`src/rtl/axi4_lite_master_bridge.sv`:
```
// Core data-port to AXI4-Lite master bridge, one transaction in flight.
// Unmapped addresses are answered locally with an error.
//
// Ports:
//   clk, rst_n        clock, async active-low reset
//   cpu_req/we/addr/wdata/wstrb
//                     core request, held until cpu_ready
//   cpu_ready/rdata/err
//                     one-cycle completion with result
//   m_aw*, m_w*, m_b* AXI4-Lite write channels
//   m_ar*, m_r*       AXI4-Lite read channels

package axi4_lite_addr_map_package;

    localparam int ADDR_WIDTH = 32;
    localparam int DATA_WIDTH = 32;
    localparam int SLAVE_NUM  = 2;

    // Entry 0: 0x000-0x0FF, entry 1: 0x100-0x1FF.
    localparam logic [SLAVE_NUM-1:0][ADDR_WIDTH-1:0]
        SLAVE_BASE_ADDR = {32'h0000_0100, 32'h0000_0000};

    localparam logic [SLAVE_NUM-1:0][ADDR_WIDTH-1:0]
        SLAVE_ADDR_MASK = {32'hFFFF_FF00, 32'hFFFF_FF00};

endpackage

module axi4_lite_master_bridge #(
    parameter int ADDR_WIDTH = 32,
    parameter int DATA_WIDTH = 32,
    parameter int STRB_WIDTH = DATA_WIDTH / 8
) (
    input  logic                  clk,
    input  logic                  rst_n,

    input  logic                  cpu_req,
    input  logic                  cpu_we,
    input  logic [ADDR_WIDTH-1:0] cpu_addr,
    input  logic [DATA_WIDTH-1:0] cpu_wdata,
    input  logic [STRB_WIDTH-1:0] cpu_wstrb,
    output logic                  cpu_ready,
    output logic [DATA_WIDTH-1:0] cpu_rdata,
    output logic                  cpu_err,

    output logic [ADDR_WIDTH-1:0] m_awaddr,
    output logic                  m_awvalid,
    input  logic                  m_awready,
    output logic [DATA_WIDTH-1:0] m_wdata,
    output logic [STRB_WIDTH-1:0] m_wstrb,
    output logic                  m_wvalid,
    input  logic                  m_wready,
    input  logic [1:0]            m_bresp,
    input  logic                  m_bvalid,
    output logic                  m_bready,

    output logic [ADDR_WIDTH-1:0] m_araddr,
    output logic                  m_arvalid,
    input  logic                  m_arready,
    input  logic [DATA_WIDTH-1:0] m_rdata,
    input  logic [1:0]            m_rresp,
    input  logic                  m_rvalid,
    output logic                  m_rready
);

    localparam int SLV_N =
        axi4_lite_addr_map_package::SLAVE_NUM;

    localparam logic [2:0] IDLE    = 3'd0;
    localparam logic [2:0] WR_REQ  = 3'd1;
    localparam logic [2:0] WR_RESP = 3'd2;
    localparam logic [2:0] RD_ADDR = 3'd3;
    localparam logic [2:0] RD_DATA = 3'd4;
    localparam logic [2:0] DONE    = 3'd5;
    localparam logic [2:0] ERR     = 3'd6;

    logic [2:0]            state;
    logic [ADDR_WIDTH-1:0] addr_q;
    logic                  we_q;
    logic [DATA_WIDTH-1:0] wdata_q;
    logic [STRB_WIDTH-1:0] wstrb_q;
    logic [DATA_WIDTH-1:0] rdata_q;
    logic [1:0]            resp_q;
    logic                  aw_done;
    logic                  w_done;

    logic                  addr_hit;
    logic                  aw_fire;
    logic                  w_fire;
    logic                  aw_ok;
    logic                  w_ok;

    // Overlapping entries only matter as hit/miss,
    // so a plain OR over all entries is enough.
    always_comb begin
        addr_hit = 1'b0;
        for (int i = 0; i < SLV_N; i++) begin
            if ((cpu_addr &
                 axi4_lite_addr_map_package::SLAVE_ADDR_MASK[i]) ==
                axi4_lite_addr_map_package::SLAVE_BASE_ADDR[i])
                addr_hit = 1'b1;
        end
    end

    // Valid/ready outputs decode from registered state
    // and flags only; AXI inputs never reach them.
    assign m_awvalid = (state == WR_REQ) && !aw_done;
    assign m_wvalid  = (state == WR_REQ) && !w_done;
    assign m_bready  = (state == WR_RESP);
    assign m_arvalid = (state == RD_ADDR);
    assign m_rready  = (state == RD_DATA);

    assign m_awaddr  = addr_q;
    assign m_araddr  = addr_q;
    assign m_wdata   = wdata_q;
    assign m_wstrb   = wstrb_q;

    assign aw_fire   = m_awvalid && m_awready;
    assign w_fire    = m_wvalid && m_wready;
    assign aw_ok     = aw_done || aw_fire;
    assign w_ok      = w_done || w_fire;

    assign cpu_ready = (state == DONE) || (state == ERR);
    assign cpu_err   = (state == ERR) ||
                       ((state == DONE) && (resp_q != 2'b00));
    assign cpu_rdata = ((state == DONE) && !we_q) ?
                       rdata_q : '0;

    always_ff @(posedge clk or negedge rst_n) begin
        if (!rst_n) begin
            state   <= IDLE;
            addr_q  <= '0;
            we_q    <= 1'b0;
            wdata_q <= '0;
            wstrb_q <= '0;
            rdata_q <= '0;
            resp_q  <= 2'b00;
            aw_done <= 1'b0;
            w_done  <= 1'b0;
        end else begin
            case (state)
                IDLE: begin
                    if (cpu_req) begin
                        addr_q  <= cpu_addr;
                        we_q    <= cpu_we;
                        wdata_q <= cpu_wdata;
                        wstrb_q <= cpu_wstrb;
                        aw_done <= 1'b0;
                        w_done  <= 1'b0;
                        if (!addr_hit)
                            state <= ERR;
                        else if (cpu_we)
                            state <= WR_REQ;
                        else
                            state <= RD_ADDR;
                    end
                end
                WR_REQ: begin
                    if (aw_fire)
                        aw_done <= 1'b1;
                    if (w_fire)
                        w_done <= 1'b1;
                    if (aw_ok && w_ok)
                        state <= WR_RESP;
                end
                WR_RESP: begin
                    if (m_bvalid) begin
                        resp_q <= m_bresp;
                        state  <= DONE;
                    end
                end
                RD_ADDR: begin
                    if (m_arready)
                        state <= RD_DATA;
                end
                RD_DATA: begin
                    if (m_rvalid) begin
                        rdata_q <= m_rdata;
                        resp_q  <= m_rresp;
                        state   <= DONE;
                    end
                end
                DONE:    state <= IDLE;
                ERR:     state <= IDLE;
                default: state <= IDLE;
            endcase
        end
    end

endmodule

```
`config.mk`:
```
export PLATFORM = ihp-sg13g2
export DESIGN_NAME = axi4_lite_master_bridge
export DESIGN_NICKNAME = d
export VERILOG_FILES = /design/src/rtl/axi4_lite_master_bridge.sv
export SDC_FILE = /design/constraint.sdc
export NUM_CORES = 1
export LEC_CHECK = 0
export BUFFER_PORTS_ARGS = -buffer_cell sg13g2_buf_2
export CAP_MARGIN = 10
export CORE_UTILIZATION = 25
export CTS_CLUSTER_SIZE = 5
export DETAILED_ROUTE_END_ITERATION = 12
export PLACE_DENSITY = 0.58
export SETUP_SLACK_MARGIN = 0.2
export SKIP_LAST_GASP = 1
export SYNTH_ARGS = -nofsm -noshare
export SYNTH_HDL_FRONTEND = slang
export SYNTH_SLANG_ARGS = --single-unit
```
`constraint.sdc`:
```
create_clock -name clk -period 1.14 [get_ports clk]
set_input_delay 0.228 -clock clk [delete_from_list [all_inputs] [get_ports clk]]
set_output_delay 0.228 -clock clk [all_outputs]
set_load 0.005 [all_outputs]
```
`ihp-sg13g2_excerpts/config.mk`:
```
# Excerpt of ihp-sg13g2/config.mk
# A value set with ?= is a default, which the design's own settings replace.
export DONT_USE_CELLS += \
sg13g2_lgcp_1 \
sg13g2_sighold \
sg13g2_slgcp_1 \
sg13g2_dfrbp_2
export IO_PLACER_V ?= Metal2
export IO_PLACER_H ?= Metal3
export CORE_MARGIN ?= 17.5
export PLACE_DENSITY ?= 0.65
export MIN_ROUTING_LAYER    ?= Metal2
export MAX_ROUTING_LAYER    ?= Metal5
```
`ihp-sg13g2_excerpts/tech.lef`:
```
# Excerpt of ihp-sg13g2/lef/sg13g2_tech.lef
LAYER Metal1
  TYPE ROUTING ;
  DIRECTION HORIZONTAL ;
  PITCH 0.42 ;
  WIDTH 0.16 ;
END Metal1
LAYER Metal2
  TYPE ROUTING ;
  DIRECTION VERTICAL ;
  PITCH 0.48 ;
  WIDTH 0.20 ;
END Metal2
LAYER Metal3
  TYPE ROUTING ;
  DIRECTION HORIZONTAL ;
  PITCH 0.42 ;
  WIDTH 0.20 ;
END Metal3
LAYER Metal4
  TYPE ROUTING ;
  DIRECTION VERTICAL ;
  PITCH 0.48 ;
  WIDTH 0.20 ;
END Metal4
LAYER Metal5
  TYPE ROUTING ;
  DIRECTION HORIZONTAL ;
  PITCH 0.42 ;
  WIDTH 0.20 ;
END Metal5
# Excerpt of ihp-sg13g2/lef/sg13g2_stdcell.lef
SITE CoreSite
  CLASS CORE ;
  SIZE 0.48 BY 3.78 ;
END CoreSite
```
`ihp-sg13g2_excerpts/setRC.tcl`:
```
# Excerpt of ihp-sg13g2/setRC.tcl
# Resistance in kohm and capacitance in pF, per um of wire. Final timing uses extracted values instead.
set_layer_rc -layer Metal2 -resistance 2.53519E-03 -capacitance 1.69121E-04
set_layer_rc -layer Metal3 -resistance 1.54329E-03 -capacitance 1.82832E-04
set_layer_rc -layer Metal4 -resistance 6.31424E-04 -capacitance 1.66454E-04
set_layer_rc -layer Metal5 -resistance 6.84051E-04 -capacitance 8.57431E-05
set_wire_rc -signal -resistance 2.07259E-03 -capacitance 1.73072E-04
set_wire_rc -clock -resistance 2.48603E-03 -capacitance 1.44812E-04
```
`ihp-sg13g2_excerpts/cells.lib`:
```
/* Parts of the Liberty data used for synthesis and timing (excerpt, values as in the source).
   Cells: for some kinds of gate, the type with the most instances after synthesis of the first run.
   Some cells of the worst setup path after synthesis of the first run are included. Some of that
   path's arcs have their delay table, with only the index points near the path's slews and loads.
   Everything else is left out. */
/* ihp-sg13g2/lib/sg13g2_stdcell_typ_1p20V_25C.lib */
library (sg13g2_stdcell_typ_1p20V_25C) {
  delay_model : table_lookup;
  capacitive_load_unit (1,pf);
  leakage_power_unit : "1pW";
  time_unit : "1ns";
  voltage_unit : "1V";
  nom_temperature : 25;
  nom_voltage : 1.2;
  operating_conditions (sg13g2_stdcell_typ_1p20V_25C) {
    process : 1;
    temperature : 25;
    voltage : 1.2;
  }
  lu_table_template (TIMING_DELAY_7x7ds1) {
    variable_1 : input_net_transition;
    variable_2 : total_output_net_capacitance;
  }
  cell (sg13g2_and2_1) {
    area : 9.072;
    cell_leakage_power : 137.61;
    pin (X) {
      direction : "output";
      function : "(A*B)";
      max_capacitance : 0.3;
      timing () {
        related_pin : "B";
        timing_sense : positive_unate;
        timing_type : combinational;
        cell_rise (TIMING_DELAY_7x7ds1) {
          index_1 ("0.0186, 0.0966");
          index_2 ("0.001, 0.0234, 0.039");
          values ( \
            "0.0708644, 0.139707, 0.183297", \
            "0.101782, 0.171414, 0.21506" \
          );
        }
      }
    }
    pin (A) {
      direction : "input";
      capacitance : 0.00254256;
    }
    pin (B) {
      direction : "input";
      capacitance : 0.00253612;
    }
  }
  cell (sg13g2_buf_2) {
    area : 9.072;
    pin (X) {
      direction : "output";
      function : "A";
      max_capacitance : 0.6;
      timing () {
        related_pin : "A";
        timing_sense : positive_unate;
        timing_type : combinational;
        cell_rise (TIMING_DELAY_7x7ds1) {
          index_1 ("0.0186, 0.0966, 0.174");
          index_2 ("0.001, 0.0468");
          values ( \
            "0.0560683, 0.126202", \
            "0.0935084, 0.164723", \
            "0.117733, 0.190429" \
          );
        }
      }
    }
    pin (A) {
      direction : "input";
      capacitance : 0.00261926;
    }
  }
  cell (sg13g2_buf_8) {
    area : 23.5872;
    pin (X) {
      direction : "output";
      function : "A";
      max_capacitance : 2.4;
      timing () {
        related_pin : "A";
        timing_sense : positive_unate;
        timing_type : combinational;
        cell_rise (TIMING_DELAY_7x7ds1) {
          index_1 ("0.0186, 0.0966");
          index_2 ("0.001, 0.1872");
          values ( \
            "0.0558704, 0.128711", \
            "0.0936785, 0.167695" \
          );
        }
      }
    }
    pin (A) {
      direction : "input";
      capacitance : 0.00856578;
    }
  }
  cell (sg13g2_dfrbpq_1) {
    area : 48.9888;
    cell_leakage_power : 510.516;
    pin (Q) {
      direction : "output";
      function : "IQ";
      max_capacitance : 0.3;
      timing () {
        related_pin : "CLK";
        timing_sense : non_unate;
        timing_type : rising_edge;
        cell_rise (TIMING_DELAY_7x7ds1) {
          index_1 ("0.0186, 0.0966");
          index_2 ("0.001, 0.0234");
          values ( \
            "0.156312, 0.221556", \
            "0.193883, 0.259702" \
          );
        }
      }
    }
    pin (CLK) {
      direction : "input";
      capacitance : 0.00276968;
    }
    pin (D) {
      direction : "input";
      capacitance : 0.00141962;
    }
    pin (RESET_B) {
      direction : "input";
      capacitance : 0.00508666;
    }
    ff (IQ,IQN) {
      clear : "RESET_B'";
      clocked_on : "CLK";
      next_state : "D";
    }
  }
  cell (sg13g2_mux2_1) {
    area : 18.144;
    cell_leakage_power : 246.339;
    pin (X) {
      direction : "output";
      function : "(!S*A0)+(S*A1)";
      max_capacitance : 0.3;
    }
    pin (A0) {
      direction : "input";
      capacitance : 0.00278055;
    }
    pin (A1) {
      direction : "input";
      capacitance : 0.00288461;
    }
    pin (S) {
      direction : "input";
      capacitance : 0.00505031;
    }
  }
  cell (sg13g2_nand2b_1) {
    area : 9.072;
    pin (Y) {
      direction : "output";
      function : "!(!A_N*B)";
      max_capacitance : 0.3;
      timing () {
        related_pin : "B";
        timing_sense : negative_unate;
        timing_type : combinational;
        cell_fall (TIMING_DELAY_7x7ds1) {
          index_1 ("0.0186, 0.0966, 0.174");
          index_2 ("0.001, 0.0234");
          values ( \
            "0.0378554, 0.132506", \
            "0.0611691, 0.167966", \
            "0.0754259, 0.198831" \
          );
        }
      }
    }
    pin (A_N) {
      direction : "input";
      capacitance : 0.00224218;
    }
    pin (B) {
      direction : "input";
      capacitance : 0.00302537;
    }
  }
  cell (sg13g2_nor3_2) {
    area : 16.3296;
    pin (Y) {
      direction : "output";
      function : "!(A+B+C)";
      max_capacitance : 0.6;
      timing () {
        related_pin : "C";
        timing_sense : negative_unate;
        timing_type : combinational;
        cell_rise (TIMING_DELAY_7x7ds1) {
          index_1 ("0.0186, 0.0966, 0.174, 0.3294");
          index_2 ("0.001, 0.0468, 0.078");
          values ( \
            "0.0462979, 0.253526, 0.390759", \
            "0.0695274, 0.282839, 0.420789", \
            "0.0837911, 0.313448, 0.451341", \
            "0.103388, 0.372808, 0.514885" \
          );
        }
      }
    }
    pin (A) {
      direction : "input";
      capacitance : 0.00575969;
    }
    pin (B) {
      direction : "input";
      capacitance : 0.0057518;
    }
    pin (C) {
      direction : "input";
      capacitance : 0.00557185;
    }
  }
}
```
* After elaboration in Yosys (flattened, before gate mapping)
Index checks and enable logic that the tools add are counted.
** Storage, ports and cells
- Flip-flop bits (word level) :: 108
- Memories kept :: 0
- Bits in latches :: 0
- Bits in read-only memories :: 0
- Bits of input ports :: 113
- Output and inout bits :: 139
- RAM bits :: 0
** Cells by class
- Mux-type cells :: 19
- $add $sub $neg :: 0
- $mul :: 0
- Eq/ne operators :: 14
- Order comparisons :: 0
- Bitwise operators :: 0
- Reductions and logical operators :: 25
- Shift-type cells :: 0
- Div/mod/pow operators :: 0
** Operator list (count)
- 32-bit logical NOT :: 1
- 32-bit two-way mux :: 1
- 24-bit by 1-bit equality test with 1-bit output, second input constant :: 1
- 3-bit two-way mux :: 6
- 3-bit case mux with 5 select lines :: 1
- 2-bit != test, second input constant :: 5
- 3-bit equality test, second input constant :: 3
- 3-bit AND reduction :: 3
- 1-bit logical AND :: 7
- 3-bit by 2-bit equality test with 1-bit output, second input constant :: 2
- 2-bit two-way mux :: 3
- 2-bit nonzero test :: 3
- 1-bit two-way mux :: 5
- 5-bit AND reduction :: 1
- 1-bit logical OR :: 4
- 2-bit by 1-bit != test with 1-bit output, second input constant :: 2
- 1-bit case mux with 2 select lines :: 2
- 2-bit case mux with 2 select lines :: 1
- 2-bit AND reduction :: 2
- 3-bit by 1-bit equality test with 1-bit output, second input constant :: 1
- 1-bit logical NOT :: 3
- 3-bit logical NOT :: 1

* Longest topological paths before layout
Gate-level depths: netlist of the first run.
- Word-level depth :: 7
- Gate-level depth with buffers :: 7
- Gate-level depth less buffers :: 5

* Worst setup path before layout of the first run
No wires, ideal clock.
- Path kind :: reg2out
- From :: reg state[0]
- To :: out cpu_rdata[10]
- Stages on the path, launching flop included :: 6
- Buffers on the path :: 2
- Slack :: 0.162 ns
- Data arrival time :: 0.750 ns
- Data required time :: 0.912 ns
- Path through :: dfrbpq_1 > buf_8 > nand2b_1 > nor3_2 > buf_2 > and2_1
** Between the ends
- Cells in the longest elaborated chain, start to end :: 3
** Ends and longest elaborated chain
- from (decl) :: RTL line 76 : logic [2:0] state;
- from (signal assigned) :: RTL line 130 : state <= IDLE;
- from (signal assigned) :: RTL line 150 : state <= ERR;
- from (signal assigned) :: RTL line 152 : state <= WR_REQ;
- 3-bit equality test :: RTL line 125 : assign cpu_rdata = ((state == DONE) && !we_q) ?
- 1-bit logical AND :: RTL line 125
- 32-bit two-way mux :: RTL line 125
- to (decl) :: RTL line 42 : output logic [DATA_WIDTH-1:0] cpu_rdata,
Every way passes these cells.

* Worst setup path in the final report of the first run
- From :: reg state[1]
- To :: out cpu_rdata[21]
The elaborated chain is that of the path after synthesis.

* Cells and area after synthesis of the first run, for the excerpt's cell types
** Cells by type
- dfrbpq_1 :: count 108, area 5290.8 um^2
- mux2_1 :: count 105, area 1905.1 um^2
- and2_1 :: count 32, area 290.3 um^2
- buf_8 :: count 5, area 117.9 um^2
- buf_2 :: count 4, area 36.3 um^2
- nand2b_1 :: count 4, area 36.3 um^2
- nor3_2 :: count 1, area 16.3 um^2
- types not in the excerpt (18) :: count 92, area 812.8 um^2
- all cells :: count 351, area 8505.9 um^2

* Worst setup path after synthesis of the first run, arc by arc
No wires, ideal clock.
** Launch
- Path kind :: reg2out
- Clock arrival at the launching flip-flop :: 0.0000 ns
** Arcs
- dfrbpq_1 :: timing arc CLK -> Q, edges rise -> rise, input slew 0.0000 ns, fanout 1, load 0.0087 pF, arc delay 0.1698 ns, output arrival 0.1698 ns
- buf_8 :: timing arc A -> X, edges rise -> rise, input slew 0.0467 ns, fanout 9, load 0.0317 pF, arc delay 0.0816 ns, output arrival 0.2514 ns
- nand2b_1 :: timing arc B -> Y, edges rise -> fall, input slew 0.0304 ns, fanout 6, load 0.0194 pF, arc delay 0.1207 ns, output arrival 0.3720 ns
- nor3_2 :: timing arc C -> Y, edges fall -> rise, input slew 0.1226 ns, fanout 5, load 0.0132 pF, arc delay 0.1324 ns, output arrival 0.5045 ns
- buf_2 :: timing arc A -> X, edges rise -> rise, input slew 0.1306 ns, fanout 10, load 0.0259 pF, arc delay 0.1432 ns, output arrival 0.6477 ns
- and2_1 :: timing arc B -> X, edges rise -> rise, input slew 0.0664 ns, fanout 1, load 0.0050 pF, arc delay 0.1022 ns, output arrival 0.7499 ns
** At the end point
- Data arrival time :: 0.7499 ns
- Data required time :: 0.9120 ns
- Slack :: 0.1621 ns

==> summary.md, run 1 <==
| Metric | Value |
|---|---|
| Synthesized flop and latch total | 108 |
| Number of CTS-inserted buffers | 17 |
| GRT busiest layer | Metal2 |
| Power per Cell Area | 1370 nW/µm² |
| Critical path type | reg2out |
| R2R Setup Slk | -0.08 ns |
| Placed Cells | 620 |
| Worst hold endpoint | m_wdata[18] |
| Non-filler cells, final | 652 |
| Metal4 WL | 49 µm |
| Overall Power | 17.1 mW |
| Nature of the critical path startpoint | register |
| Clock skew | 0.00431 ns |
| CP Capture Type | output port |
| Max Buffers Root-to-Sink | 2 |
| FF-to-FF End | rdata_q[30] |
| Commonest non-fill, non-tap cell in the layout | buf_2 |
| Pre-CTS setup slack | -0.130 ns |
| Root buffer cell | buf_8 |
| Slew HR | 0.899 |
| CP startpoint | state[1] |
| Core box area | 33400 µm² |
| Syn nets | 464 |
| Avg Cell Area, Syn | 24.2 µm² |
| Endpoints failing hold | 0 |
| Hold Path Stages | 2 |
| Static Leak | 1420 nW |
| Placer Congestion | 0.608 |
| Hold_sp | cpu_wdata[18] |
| Clock slew at reported path FFs | 0.03 ns |
| Final HPWL DP | 17.5 mm |
| Final wirelength | 21.3 mm |
| WL Metal2 | 10.8 mm |
| RSZ-0062 raised after global routing | yes |
| Final worst slack | -0.188 ns |
| Die ar. | 48200 µm² |
| PortBufs | 251 |
| CP required | 0.91 ns |
| Max Cap Viol | 0 |
| CTS tree | built |
| Multi-input logic area | 2720 µm² |
| Fillers | 2045 |
| Number of tapcells | 0 |
| Global-route Metal4 utilization | 0 |
| DRC Markers | 0 |
| Status | finished with violations |
| Syn Inst Count | 351 |
| Area growth, synth to finish | 46.2% |
| Final Setup Violations | 69 |
| Final hold slack | 0.119 ns |
| Routed length per instance | 32.7 µm |
| Nets | 763 |
| Core Rows | 48 |
| CTS sink count | 108 |
| Worst-Margin Slew | 0.252 ns |
| Number of I/O pins | 252 |
| Tcrit/Tclk final | 1.16 |
| Min Tclk post-route | 1.33 ns |
| Vias per inst | 5.38 |
| Diode count | 0 |
| Area after DPL | 11000 µm² |
| Final ANT Viol Nets | 0 |
| Via count | 3508 |
| Initial core utilization | 0.255 |
| Post-synth cell types | 25 |
| Design area | 12400 µm² |
| Commonest non-fill, non-tap cells in the layout | buf_2, mux2_1, dfrbpq_1, and2_1, buf_8 |
| Worst path arrival time | 1.10 ns |
| DRT Pass-1 Iters | 4 |
| Sum Neg Setup Slack | -7.90 ns |
| GRT overflow | 0 |
| Seq. cell area | 5300 µm² |
| First-pass GRT wire length | 31.3 mm |
| Max-fanout violation count | 1 |
| H-tree depth | 4 |
| Initial antenna violation count | 0 |
| Later-pin clock latency in the skew report | 0.30 ns |
| Worst-path maximum fanout | 7 |
| Slew Viols, Final | 0 |
| Worst vdd ir | 10400 µV |
| Final core utilization | 0.373 |
| Vias in the first global route | 4140 |
| Sequential fraction of the synthesis area | 0.622 |
| Metal3 wire length | 10.5 mm |
| F_max | 753 MHz |
| Reg-to-reg critical path startpoint | state[1] |
| Metal3 Use GR | 0.104 |
| Die Y-Extent | 219 µm |
| Reg2reg path depth | 10 |
| Synthesis Warnings | 1 |
| Iter 0 DRT Violations | 120 |
| Hold/Removal Path Class | in2reg |
| Grt Metal2 use | 0.132 |
| Failing checks | max-fanout violations, negative setup slack |
| Total GRT Usage | 0.0585 |
| Largest net degree at the start of global routing | 17 |
| Post-Syn Area | 8510 µm² |
| Share of layout cells above drive strength 1 | 0.512 |
| Die Wd | 219 µm |
## critical path: stages (launching register included)
cell      delay [ns]
dfrbpq_2        0.18
nand2b_1        0.11
nor3_2          0.12
buf_8           0.13
buf_8           0.08
and2_1          0.09
buf_2           0.08
## synth_stat cells
library cell	n	area [µm²]
dfrbpq_1	108	5290
mux2_1	105	1910
and2_1	32	290
buf_1	32	232
buf_4	8	116
a21oi_1	7	63.5
nor2_1	7	50.8
o21ai_1	6	54.4
buf_8	5	118
nand2_1	5	36.3
nor4_1	5	54.4
buf_2	4	36.3
inv_1	4	21.8
nand2b_1	4	36.3
nor3_1	4	36.3
nand3_1	3	27.2
or2_1	3	27.2
nor2_2	2	21.8
a221oi_1	1	14.5
a22oi_1	1	10.8
and2_2	1	10.9
nand2_2	1	10.9
nand3b_1	1	12.7
nand4_1	1	10.9
nor3_2	1	16.3
## cells by family after synthesis
kind of cell	share of synthesized area
flip-flops	0.622
buffers and inverters	0.0616
AO/OA/AOI/OAI	0.0168
multiplexers	0.224
AND/OR/NAND/NOR	0.0755
## flip-flops by register name (all words and copies together), names as in the netlist
register,count
w_done,1
m_wdata,32
m_wstrb,4
m_araddr,32
resp_q,2
rdata_q,32
state,3
aw_done,1
we_q,1
## cell type report
class,instances,share of cell area
clock inverters,4,0.00175
clock buffers,17,0.0603
flip-flops and latches,108,0.426
multi-input cells,190,0.219
repair buffers,329,0.292
inverters,4,0.00204
## worst max-delay path by stage
stage               endpoint  slack, ns
2_1_floorplan  cpu_rdata[10]       0.16
3_3_place_gp        state[1]      -0.16
5_1_grt        cpu_rdata[28]      -0.29
3_5_place_dp        state[1]      -0.13
6_report       cpu_rdata[21]      -0.19
4_1_cts        cpu_rdata[21]      -0.22
## timing repair
action,4_1_cts,5_1_grt
hold buffers,0,0
pin swaps,4,3
setup buffers,7,4
endpoints found under the setup margin,138,145
resized for setup,37,36
## power breakdown
| part | switching [mW] | total [mW] | internal (mW) |
|---|---|---|---|
| sequential | 0.738 | 8.50 | 7.76 |
| combinational | 1.85 | 5.36 | 3.51 |
| clock | 1.09 | 3.20 | 2.11 |
## layer usage
metal   share of wire  vias to the layer above
Metal4         0.0023                        0
Metal3           0.49                        8
Metal2           0.50                     1630
Metal1              -                     1870
Metal5              0                        -
Note: power is estimated with default switching activity, not from simulation.
==> run 2, diff against run 1 <==
SETUP_SLACK_MARGIN = 0.5   (was 0.2)
==> run 2 against run 1 <==
Net effect: the flow still finishes with violations (max-fanout violations, negative setup slack); core utilization grew 2.1 points; combinational power up 10%; final cell count grew 12%; die area unchanged; count of clock-buffer cells in the layout up 11; power grew 5.0%; critical path depth unchanged; cell area increased by 5.6%; clock skew grew 0.014 ns; critical endpoint is now cpu_rdata[15].
==> summary.md, run 2 (synthesis results as in run 1) <==
| Metric | Value |
|---|---|
| Max Buffers Root-to-Sink | 2 (unchanged) |
| Number of CTS-inserted buffers | 17 (unchanged) |
| PortBufs | 251 (unchanged) |
| Later-pin clock latency in the skew report | 0.30 ns (about the same) |
| Endpoints failing hold | 0 (unchanged) |
| Worst vdd ir | 8140 µV (was 10400 µV) |
| Slew HR | 0.902 (was 0.899) |
| Root buffer cell | buf_8 (unchanged) |
| Pre-CTS setup slack | -0.114 ns (was -0.130 ns) |
| Area after DPL | 10900 µm² (was 11000 µm²) |
| CP Cell Sequence | nand2b_2, nor3_2, buf_8, buf_16, and2_1, buf_2 (was nand2b_1, nor3_2, buf_8, buf_8, and2_1, buf_2) |
| Slowest cell on the critical path | dfrbpq_2 (unchanged) |
| Final hold slack | 0.115 ns (was 0.119 ns) |
| GRT overflow | 0 (unchanged) |
| Routed length per instance | 30.7 µm (was 32.7 µm) |
| Commonest non-fill, non-tap cell in the layout | buf_2 (unchanged) |
| Share of layout cells above drive strength 1 | 0.551 (was 0.512) |
| Iter 0 DRT Violations | 117 (was 120) |
| H-tree depth | 4 (unchanged) |
| Crit-path leading delay family | simple AND/OR/NAND/NOR gates (unchanged) |
| Core box area | 33400 µm² (unchanged) |
| Area growth, synth to finish | 54.4% (was 46.2%) |
| Min Tclk post-route | 1.35 ns (was 1.33 ns) |
| Initial antenna violation count | 0 (unchanged) |
| First-pass GRT wire length | 32.0 mm (was 31.3 mm) |
| Vias in the first global route | 4165 (was 4140) |
| Placer Congestion | 0.618 (was 0.608) |
| Final ANT Viol Nets | 0 (unchanged) |
| Diode count | 0 (unchanged) |
| CP Capture Type | output port (unchanged) |
| Tcrit/Tclk final | 1.19 (was 1.16) |
| Bufs and invs on worst path | 3 (unchanged) |
| Final Setup Violations | 133 (was 69) |
| Status | finished with violations (unchanged) |
| Core Rows | 48 (unchanged) |
| Delay of the slowest critical-path stage | 0.18 ns (about the same) |
| CP required | 0.91 ns (about the same) |
| Worst-path maximum fanout | 8 (was 7) |
| Critical path type | reg2out (unchanged) |
| Power per Cell Area | 1360 nW/µm² (was 1370 nW/µm²) |
| Max Cap Viol | 0 (unchanged) |
| Total GRT Usage | 0.0605 (was 0.0585) |
| Failing checks | max-fanout violations, negative setup slack (unchanged) |
| Worst-Margin Slew | 0.246 ns (was 0.252 ns) |
| DRC Markers | 0 (unchanged) |
| Clock skew | 0.0181 ns (was 0.00431 ns) |
| Die ar. | 48200 µm² (unchanged) |
| Die Y-Extent | 219 µm (unchanged) |
| Nature of the critical path startpoint | register (unchanged) |
| CTS sink count | 108 (unchanged) |
| Largest net degree at the start of global routing | 17 (unchanged) |
| Final worst slack | -0.212 ns (was -0.188 ns) |
| Design area | 13100 µm² (was 12400 µm²) |
| RSZ-0062 raised after global routing | yes (unchanged) |
| Slew Viols, Final | 0 (unchanged) |
| Clock slew at reported path FFs | 0.03 ns (about the same) |
| Max-fanout violation count | 1 (unchanged) |
| Placed Cells | 619 (was 620) |
| Non-filler cells, final | 728 (was 652) |
| Hold/Removal Path Class | in2reg (unchanged) |
| CTS tree | built (unchanged) |
| Number of I/O pins | 252 (unchanged) |
| Initial core utilization | 0.255 (unchanged) |
| Commonest non-fill, non-tap cells in the layout | buf_2, mux2_1, buf_1, dfrbpq_2, dfrbpq_1 (was buf_2, mux2_1, dfrbpq_1, and2_1, buf_8) |
| Number of tapcells | 0 (unchanged) |
| Overall Power | 17.9 mW (was 17.1 mW) |
| Nets | 828 (was 763) |
| Final wirelength | 22.3 mm (was 21.3 mm) |
| Hold Buf Count CTS | 0 (unchanged) |
| DRT Pass-1 Iters | 4 (unchanged) |
| Vias per inst | 5.07 (was 5.38) |
| Die Wd | 219 µm (unchanged) |
| F_max | 740 MHz (was 753 MHz) |
| Final HPWL DP | 17.8 mm (was 17.5 mm) |
| Worst path arrival time | 1.12 ns (was 1.10 ns) |
| Via count | 3690 (was 3508) |
| Static Leak | 1380 nW (was 1420 nW) |
## run 2: metrics by stage
step,TNS (ns),utilization
2_1_floorplan,0,-
3_3_place_gp,-0.284,0.328
3_5_place_dp,-0.311,0.328
4_1_cts,-12.05,0.385
5_1_grt,-31.54,0.394
6_report,-16.58,0.394
## run 2: repair_timing
item,in CTS,in global routing
setup buffers,59,18
pin swaps,14,8
resized for setup,116,32
endpoints found under the setup margin,247,255
## run 2: cell type report
class,instances,area (µm²)
Sequential cell,108,5390
Clock inverter,4,21.8
Fill cell,2032,20200
Inverter,4,21.8
Clock buffer,28,829
Multi-Input combinational cell,190,2760
Timing Repair Buffer,394,4110
## run 2: path summary, 6_finish.rpt
path,slack [ns],to,start,cells past startpoint
max reg2reg,-0.18,resp_q[1],state[1],11
min,0.12,rdata_q[25],m_rdata[25],2
min reg2reg,0.30,we_q,we_q,2
min in group asynchronous,0.24,rdata_q[6],rst_n,2
max in group asynchronous,0.58,m_wdata[25],rst_n,3
max,-0.21,cpu_rdata[15],state[1],6
## run 2: per-layer routing
layer	global-route usage	wire length, µm
Metal4	0	134
Metal5	0	0
Metal2	0.145	12000
Metal3	0.101	10200
## run 2: report_power, final
group | switching, mW | total, mW | internal (mW)
combinational | 2.04 | 5.91 | 3.87
clock | 1.12 | 3.34 | 2.22
sequential | 0.728 | 8.67 | 7.94
total | 3.89 | 17.9 | 14.0
